--- src/rtl/cpu_fetch.sv ---
// ---------------------------------------------------------------------------
// cpu_fetch
//
// Instruction fetch unit for the 6502 core. After reset it reads the two-byte
// reset vector, then streams instructions out of byte-wide synchronous memory.
// Each opcode is shown to the instruction decoder in the cycle its data
// arrives. The decoder's length answer decides how many operand bytes (0..2)
// are gathered. The complete instruction is then held on a valid/ready
// handshake toward the execute stage. Jumps, branches and returns steer the
// unit through pc_load.
//
// Ports:
//   clk           in   1  system clock
//   rst           in   1  synchronous, active-high reset
//   mem_addr      out 16  memory read address
//   mem_re        out  1  read strobe, data returns on mem_rdata next cycle
//   mem_rdata     in   8  read data
//   dec_opcode    out  8  opcode presented to the decoder
//   dec_length    in   2  instruction length from the decoder (0 means 1)
//   pc_load       in   1  redirect request
//   pc_load_addr  in  16  redirect target
//   instr_valid   out  1  a complete instruction is presented
//   instr_ready   in   1  execute stage accepts the instruction
//   instr_opcode  out  8  opcode of the presented instruction
//   instr_operand out 16  operand bytes {hi, lo}, unused bytes are 0
//   instr_pc      out 16  address of the opcode
//   next_pc       out 16  instr_pc + length, wrapping at 64K
//   busy          out  1  high whenever no instruction is presented
// ---------------------------------------------------------------------------
module cpu_fetch #(
   parameter logic [15:0] VECTOR_ADDR = 16'hFFFC
) (
   input  logic        clk,
   input  logic        rst,
   output logic [15:0] mem_addr,
   output logic        mem_re,
   input  logic [7:0]  mem_rdata,
   output logic [7:0]  dec_opcode,
   input  logic [1:0]  dec_length,
   input  logic        pc_load,
   input  logic [15:0] pc_load_addr,
   output logic        instr_valid,
   input  logic        instr_ready,
   output logic [7:0]  instr_opcode,
   output logic [15:0] instr_operand,
   output logic [15:0] instr_pc,
   output logic [15:0] next_pc,
   output logic        busy
);

   localparam logic [2:0] VEC_LO   = 3'd0;
   localparam logic [2:0] VEC_HI   = 3'd1;
   localparam logic [2:0] VEC_CAP  = 3'd2;
   localparam logic [2:0] FETCH_OP = 3'd3;
   localparam logic [2:0] CAPT_OP  = 3'd4;
   localparam logic [2:0] CAPT_LO  = 3'd5;
   localparam logic [2:0] CAPT_HI  = 3'd6;
   localparam logic [2:0] VALID    = 3'd7;

   logic [2:0]  state;
   logic [15:0] pc;
   logic [7:0]  vec_lo;
   logic [7:0]  opcode_r;
   logic [15:0] operand_r;
   logic [1:0]  len_r;

   logic [1:0]  dec_len_eff;
   logic [15:0] pc_plus1;
   logic [15:0] pc_plus2;
   logic        redirect_ok;
   logic        redirect;

   // Unimplemented opcodes come back from the decoder as length 0; they are
   // stepped over as single-byte instructions so the stream never stalls.
   assign dec_len_eff = (dec_length == 2'd0) ? 2'd1 : dec_length;

   // Operand addresses and the fall-through address all wrap at 64K because
   // the adders are exactly 16 bits wide.
   assign pc_plus1 = pc + 16'd1;
   assign pc_plus2 = pc + 16'd2;
   assign next_pc  = pc + {14'd0, len_r};

   // Redirects are only honoured once the vector has been loaded; during the
   // vector fetch there is no meaningful pc to replace.
   assign redirect_ok = (state != VEC_LO) && (state != VEC_HI) && (state != VEC_CAP);
   assign redirect    = pc_load && redirect_ok;

   // The decoder sees the opcode straight off the memory bus while it is being
   // captured, so the length answer can steer the very same cycle.
   assign dec_opcode = (state == CAPT_OP) ? mem_rdata : opcode_r;

   assign instr_valid   = (state == VALID);
   assign busy          = (state != VALID);
   assign instr_opcode  = opcode_r;
   assign instr_operand = operand_r;
   assign instr_pc      = pc;

   // Memory request decode. Reads are only issued when their data will be
   // used next cycle. A redirect discards whatever would come back, so the
   // strobe is dropped to keep the bus quiet until the new target is fetched.
   // While rst is high the bus is forced idle regardless of state.
   always_comb begin
      mem_re   = 1'b0;
      mem_addr = 16'h0000;
      case (state)
         VEC_LO: begin
            mem_re   = 1'b1;
            mem_addr = VECTOR_ADDR;
         end
         VEC_HI: begin
            mem_re   = 1'b1;
            mem_addr = VECTOR_ADDR + 16'd1;
         end
         FETCH_OP: begin
            mem_re   = 1'b1;
            mem_addr = pc;
         end
         CAPT_OP: begin
            if (dec_len_eff != 2'd1) begin
               mem_re   = 1'b1;
               mem_addr = pc_plus1;
            end
         end
         CAPT_LO: begin
            if (len_r == 2'd3) begin
               mem_re   = 1'b1;
               mem_addr = pc_plus2;
            end
         end
         VALID: begin
            if (instr_ready) begin
               mem_re   = 1'b1;
               mem_addr = next_pc;
            end
         end
         default: begin
            mem_re   = 1'b0;
            mem_addr = 16'h0000;
         end
      endcase
      if (redirect) begin
         mem_re = 1'b0;
      end
      if (rst) begin
         mem_re   = 1'b0;
         mem_addr = 16'h0000;
      end
   end

   // Fetch sequencer. A redirect overrides everything else; when it lands on a
   // handshake cycle the presented instruction still counts as consumed, and
   // only the following fetch is steered to the new target. On a normal
   // handshake the read of next_pc has already been issued this cycle, so the
   // sequencer skips FETCH_OP and goes straight to capturing the opcode.
   always_ff @(posedge clk) begin
      if (rst) begin
         state     <= VEC_LO;
         pc        <= 16'h0000;
         vec_lo    <= 8'h00;
         opcode_r  <= 8'h00;
         operand_r <= 16'h0000;
         len_r     <= 2'd0;
      end else if (redirect) begin
         pc    <= pc_load_addr;
         state <= FETCH_OP;
      end else begin
         case (state)
            VEC_LO: begin
               state <= VEC_HI;
            end
            VEC_HI: begin
               vec_lo <= mem_rdata;
               state  <= VEC_CAP;
            end
            VEC_CAP: begin
               pc    <= {mem_rdata, vec_lo};
               state <= FETCH_OP;
            end
            FETCH_OP: begin
               state <= CAPT_OP;
            end
            CAPT_OP: begin
               opcode_r  <= mem_rdata;
               len_r     <= dec_len_eff;
               operand_r <= 16'h0000;
               if (dec_len_eff == 2'd1) begin
                  state <= VALID;
               end else begin
                  state <= CAPT_LO;
               end
            end
            CAPT_LO: begin
               operand_r[7:0] <= mem_rdata;
               if (len_r == 2'd3) begin
                  state <= CAPT_HI;
               end else begin
                  state <= VALID;
               end
            end
            CAPT_HI: begin
               operand_r[15:8] <= mem_rdata;
               state           <= VALID;
            end
            VALID: begin
               if (instr_ready) begin
                  pc    <= next_pc;
                  state <= CAPT_OP;
               end
            end
            default: begin
               state <= VEC_LO;
            end
         endcase
      end
   end

endmodule

--- config.mk ---
export PLATFORM = asap7
export DESIGN_NAME = cpu_fetch
export DESIGN_NICKNAME = d
export VERILOG_FILES = /design/src/rtl/cpu_fetch.sv
export SDC_FILE = /design/constraint.sdc
export NUM_CORES = 1
export LEC_CHECK = 0
export ABC_CLOCK_PERIOD_IN_PS = 652
export BUFFER_PORTS_ARGS = -buffer_cell BUFx2_ASAP7_75t_R
export CORE_MARGIN = 2.5
export CORE_UTILIZATION = 60
export CORNER = BC
export DETAILED_ROUTE_END_ITERATION = 10
export GPL_TIMING_DRIVEN = 1
export PLACE_DENSITY = 0.95
export SYNTH_ARGS = -nofsm -noshare
export SYNTH_HDL_FRONTEND = slang
export SYNTH_SLANG_ARGS = --single-unit
--- constraint.sdc ---
# times in ps, capacitances in fF
create_clock -name clk -period 652 [get_ports clk]
set_input_delay 130.4 -clock clk [delete_from_list [all_inputs] [get_ports clk]]
set_output_delay 130.4 -clock clk [all_outputs]
set_load 5 [all_outputs]
# Word level (Yosys, flattened, before mapping)
# Cells that the tools add are included.
classes:
  n_addsub: 3
  n_eq_ne: 15
  mux: 23
  n_bitwise: 1
  n_reduce_logical: 16
ops:
  columns: ["cell", "count"]
  rows:
  - ["2-to-1 mux 16 bit", 6]
  - ["one-hot mux 16 bit (6 select lines)", 1]
  - ["one-hot mux 16 bit (2 select lines)", 1]
  - ["one-hot mux 8 bit (2 select lines)", 2]
  - ["one-hot mux 3 bit (8 select lines)", 1]
  - ["adder 16 x 1 -> 16 bit (second input constant)", 1]
  - ["adder 16 x 2 -> 16 bit", 1]
  - ["adder 16 x 2 -> 16 bit (second input constant)", 1]
  - ["== test 3 bit (second input constant)", 4]
  - ["AND reduction 2 bit", 5]
  - ["2-to-1 mux 8 bit", 1]
  - ["== test 3 x 2 -> 1 bit (second input constant)", 2]
  - ["2-to-1 mux 1 bit", 6]
  - ["2-to-1 mux 2 bit", 3]
  - ["inequality test 3 x 1 -> 1 bit (second input constant)", 2]
  - ["nonzero test 3 bit", 2]
  - ["inequality test 2 x 1 -> 1 bit (second input constant)", 2]
  - ["one-hot mux 1 bit (4 select lines)", 1]
  - ["nonzero test 2 bit", 2]
  - ["== test 3 x 1 -> 1 bit (second input constant)", 1]
  - ["logical AND 1 bit", 3]
  - ["zero test 3 bit", 1]
  - ["2-to-1 mux 3 bit", 1]
  - ["inequality test 3 x 2 -> 1 bit (second input constant)", 1]
  - ["other kinds (7)", 7]
word_totals:
  regBits: 53
  in_bits: 30
  out_inout_bits: 83
  wordCells: 66

# Longest topological paths before layout
depth:
  depth_word: 7
  mapped_depth: 9

# Least setup slack after synthesis
# No wires, ideal clock.
synth_path:
  path_kind: "reg2out"
  from: "reg pc[1], in the netlist instr_pc[1]"
  to: "out mem_addr[14]"
  arrival_time_ps: 277.4
  slack_ps: 244.2
  stages_incl_launch_ff: 10
  path_buffers: 2
  path_cell_list: "DFFHQNx1 -> BUFx2 -> INVx1 -> FAx1 -> OR4x1 -> BUFx6f -> OR4x2 -> XNOR2x1 -> AO21x1 -> OA31x2"
synth_between:
  elab_chain_cells: 4
  elab_cells_between_ends: 8
  classes_between: "add/sub: 3; mux: 5"
synth_rtl:
  columns: ["element", "line_no", "text"]
  rows:
  - ["start: declaration", "61", "logic [15:0] pc;"]
  - ["start signal: assignment", "164", "pc <= pc_load_addr;"]
  - ["start signal: assignment", "176", "pc <= {mem_rdata, vec_lo};"]
  - ["start signal: assignment", "206", "pc <= next_pc;"]
  - ["adder 16 x 2 -> 16 bit", "81", "assign next_pc = pc + {14'd0, len_r};"]
  - ["named net next_pc[14]", "47", "output logic [15:0] next_pc,"]
  - ["2-to-1 mux 16 bit", "131", "if (instr_ready) begin"]
  - ["one-hot mux 16 bit (6 select lines)", "105", "case (state)"]
  - ["2-to-1 mux 16 bit", "144", "if (rst) begin"]
  - ["end: declaration", "35", "output logic [15:0] mem_addr,"]
# The timed path passes the listed nets, and every way through them passes these cells.

# Worst setup path in the final report
layout_path:
  from: "reg pc[1], in the netlist instr_pc[1]"
  to: "out mem_addr[15]"
layout_between:
  elab_chain_cells: 4
  elab_cells_between_ends: 8
  classes_between: "add/sub: 3; mux: 5"
layout_rtl:
  columns: ["element", "line_no"]
  rows:
  - ["adder 16 x 2 -> 16 bit (tied with other cells)", "81"]
  - ["2-to-1 mux 16 bit (on tied branches)", "131, 119, 125"]
  - ["one-hot mux 16 bit (6 select lines) (*)", "105"]
  - ["2-to-1 mux 16 bit (*)", "144"]
# Mark *: on every way between the ends. The rest lies on a longest branch, timed or not.

==> impl_metrics.tcl <==
set metrics [dict create \
    cts_root_buffer "BUFx2" \
    internal-power_mw 0.1961 \
    numCtsBuffers 5 \
    worstSetupPathType "register to primary output" \
    ant_nets 0 \
    grt_max_degree 36 \
    core_area_um2 96.58 \
    max_freq_ghz 2.012 \
    antennaDiodeCount 0 \
    clk_latency_ps 46 \
    num_vias 5384 \
    cp.required_ps 522 \
    syn-num-nets 542 \
    powerDensity_nw_per_um2 4717 \
    min-delay-path-class "register to register" \
    synth-seq-area-share_pct 25.85 \
    netlist_area_um2 59.79 \
    start_util_pct 61.91 \
    grt_pass1_vias 4773 \
    drv_cap 0 \
    yosysWarnings 1 \
    die_h_um 14.98 \
    grt_pass1_wl_mm 2.590 \
    p_leak_nw 42.55 \
    drv_slew 0 \
    h-tree-depth 2 \
    critPathLaunchType "register" \
    hold_viol_final 0 \
    cts_tree "done" \
    cts-resized-gates 0 \
    wl_per_cell_um 2.598 \
    skew_ps 4.447 \
    overflow 0 \
    ioPinCount 113 \
    worstPathArrival_ps 367 \
    clk_pin_slew_ps 42 \
    fin_crit_sh_pct 76.22 \
    p_clk_share_pct 19.9 \
    p_seq_share_pct 45.6 \
    dieWidth_um 14.98 \
    hpwl_mm 1.355 \
    fin_nets 618 \
    r2r_setup_slack_ps 337 \
    drtIter0Drc 151 \
    design.die.area_um2 224.5 \
    yosys_register_bits 53 \
    routed_wl_mm 1.715 \
    place_congestion 0.6408 \
    power.switching_mw 0.1223 \
    ctsHoldBuffers 0 \
    relSlewSlack_pct 54.09 \
    synthCells 511 \
    final_util_pct 69.91 \
    ir_drop_v 0.002186 \
    min_period_ps 497.0 \
    drive_above_1_share_pct 45.41 \
    port_buffers 112 \
    path_max_fanout 10 \
    switching_share_pct 38.40 \
    cp-end-kind "primary output" \
    worst_pin_slew_ps 146.9 \
    syn_to_final_growth_pct 12.92 \
    row_count 36 \
    via_per_inst 8.158 \
    firstDrtPassIters 4 \
    drcViolationCount 0 \
    syn_avg_cell_area_um2 0.1170 \
    grt_usage_pct 8.782 \
    ys_types 38 \
    clock_sinks 53 \
    tns_ps 0 \
    rsz0062_at_grt "no" \
    run_status "completed" \
    p_comb_share_pct 34.5 \
    setup_viol 0 \
    postCtsSetupBuffers 0 \
    cts_buffer_depth 2 \
]
-- power groups by stage --
stage,sequential [mW],clock (mW),combinational (mW)
CTS,0.145,0.0631,0.110
global placement,0.149,0,0.109
floorplan,0.142,0,0.0928
detailed placement,0.149,0,0.109
global route,0.146,0.0668,0.113
finish,0.145,0.0634,0.110
-- final cells by class --
| cell class | instances | area, um^2 |
|---|---|---|
| Clock buffer | 5 | 0.3645 |
| Sequential cell | 53 | 15.45 |
| Inverter | 60 | 2.668 |
| Fill cell | 480 | 29.06 |
| Multi-Input combinational cell | 354 | 38.16 |
| Tap cell | 72 | 2.100 |
| Timing Repair Buffer | 113 | 8.252 |
| Clock inverter | 3 | 0.5249 |
-- cell usage in the layout (no fill, tap or decap), types with 2 or more instances in the layout --
cell type / instances
INVx5: 2
OR5x1: 6
NOR2x1: 24
XOR2x2: 2
AOI211x1: 3
AOI22x1: 3
OR3x1: 13
OA22x2: 3
AO21x1: 33
OR4x2: 2
AO22x1: 2
AND5x1: 4
OA31x2: 4
OR4x1: 11
OR2x2: 12
BUFx2: 117
DFFHQNx1: 53
INVx1: 58
AND4x1: 6
AND2x2: 46
AND3x1: 17
AOI21x1: 9
OA211x2: 32
AO221x1: 18
OAI21x1: 6
NAND2x1: 27
OA21x2: 32
OAI22x1: 19
XNOR2x2: 10
AO32x1: 6
-- Yosys cell counts, drive strengths merged --
| cell | n | share of area, % |
|---|---|---|
| BUF | 44 | 5.9 |
| AND4 | 6 | 1.0 |
| AND5 | 4 | 0.78 |
| OAI21 | 6 | 1.2 |
| NOR3 | 1 | 0.27 |
| AO21 | 33 | 4.8 |
| OR5 | 6 | 1.2 |
| OA31 | 4 | 1.5 |
| XOR2 | 2 | 0.54 |
| OR4 | 13 | 2.3 |
| DFFHQN | 53 | 26 |
| AO22 | 2 | 0.44 |
| OR3 | 14 | 2.1 |
| AO221 | 18 | 4.4 |
| AOI21 | 9 | 1.8 |
| AO32 | 6 | 1.2 |
| NAND2 | 27 | 4.0 |
| OA211 | 32 | 6.2 |
| OA21 | 32 | 5.5 |
| AOI22 | 3 | 0.73 |
| AOI211 | 3 | 0.88 |
| OAI22 | 19 | 4.6 |
| OR2 | 12 | 1.8 |
| XNOR2 | 11 | 3.0 |
| AND2 | 46 | 6.7 |
| NOR2 | 24 | 3.5 |
| INV | 60 | 4.5 |
| FA | 1 | 0.34 |
| AND3 | 17 | 2.5 |
| OA22 | 3 | 0.73 |
-- path summary, 6_finish.rpt --
| kind | startpoint | endpoint | depth (start not counted) |
|---|---|---|---|
| worst max-delay path | instr_pc[1] | mem_addr[15] | 8 |
| worst min-delay path | instr_operand[13] | instr_operand[13] | 2 |
| worst max register to register | instr_pc[1] | instr_pc[15] | 7 |
| worst min register to register | instr_operand[13] | instr_operand[13] | 2 |
-- critical path, stage by stage (launching register included) --
cell,delay [ps]
DFFHQNx1,63
INVx1,28
FAx1,31
OR4x1,57
OR4x2,52
OA211x2,28
OR3x1,19
OA21x2,16
BUFx2,20
-- state kept, by name (all words and copies together), names as in the netlist --
| signal | flops |
|---|---|
| len_r | 2 |
| instr_opcode | 8 |
| instr_operand | 16 |
| instr_pc | 16 |
| vec_lo | 8 |
| state | 3 |
-- per-stage QoR --
stage	total power, mW	instances	hold slack, ps	setup slack [ps]	area (um^2)
floorplan	0.2347	511	46.98	244.2	59.79
global placement	0.2576	652	48.17	223.5	66.63
detailed placement	0.2588	652	48.23	218.6	66.63
CTS	0.3176	660	49.97	161.6	67.52
global route	0.3261	660	51.35	148.4	67.52
finish	0.3185	660	49.85	155.0	67.52
-- metal layers --
layer | track usage (%) | routed length [um] | vias up
M7 | 0 | 0 | -
M5 | 2.541 | 84 | 0
M6 | 0 | 0 | 0
M1 | - | - | 1960
M3 | 17.75 | 826 | 567
M4 | 4.629 | 303 | 92
M2 | 17.73 | 501 | 2765
-- cell families (layout without fill, tap and decap cells) --
family,after synthesis,count (layout),synth area share (%)
AO/OA/AOI/OAI,170,170,33.89
XOR/XNOR,13,13,3.511
adder cells (fa/ha/maj),1,1,0.3414
buffers and inverters,104,181,10.34
flip-flops,53,53,25.85
AND/OR/NAND/NOR,170,170,26.07
No activity file was read; power rests on OpenSTA's default activity.
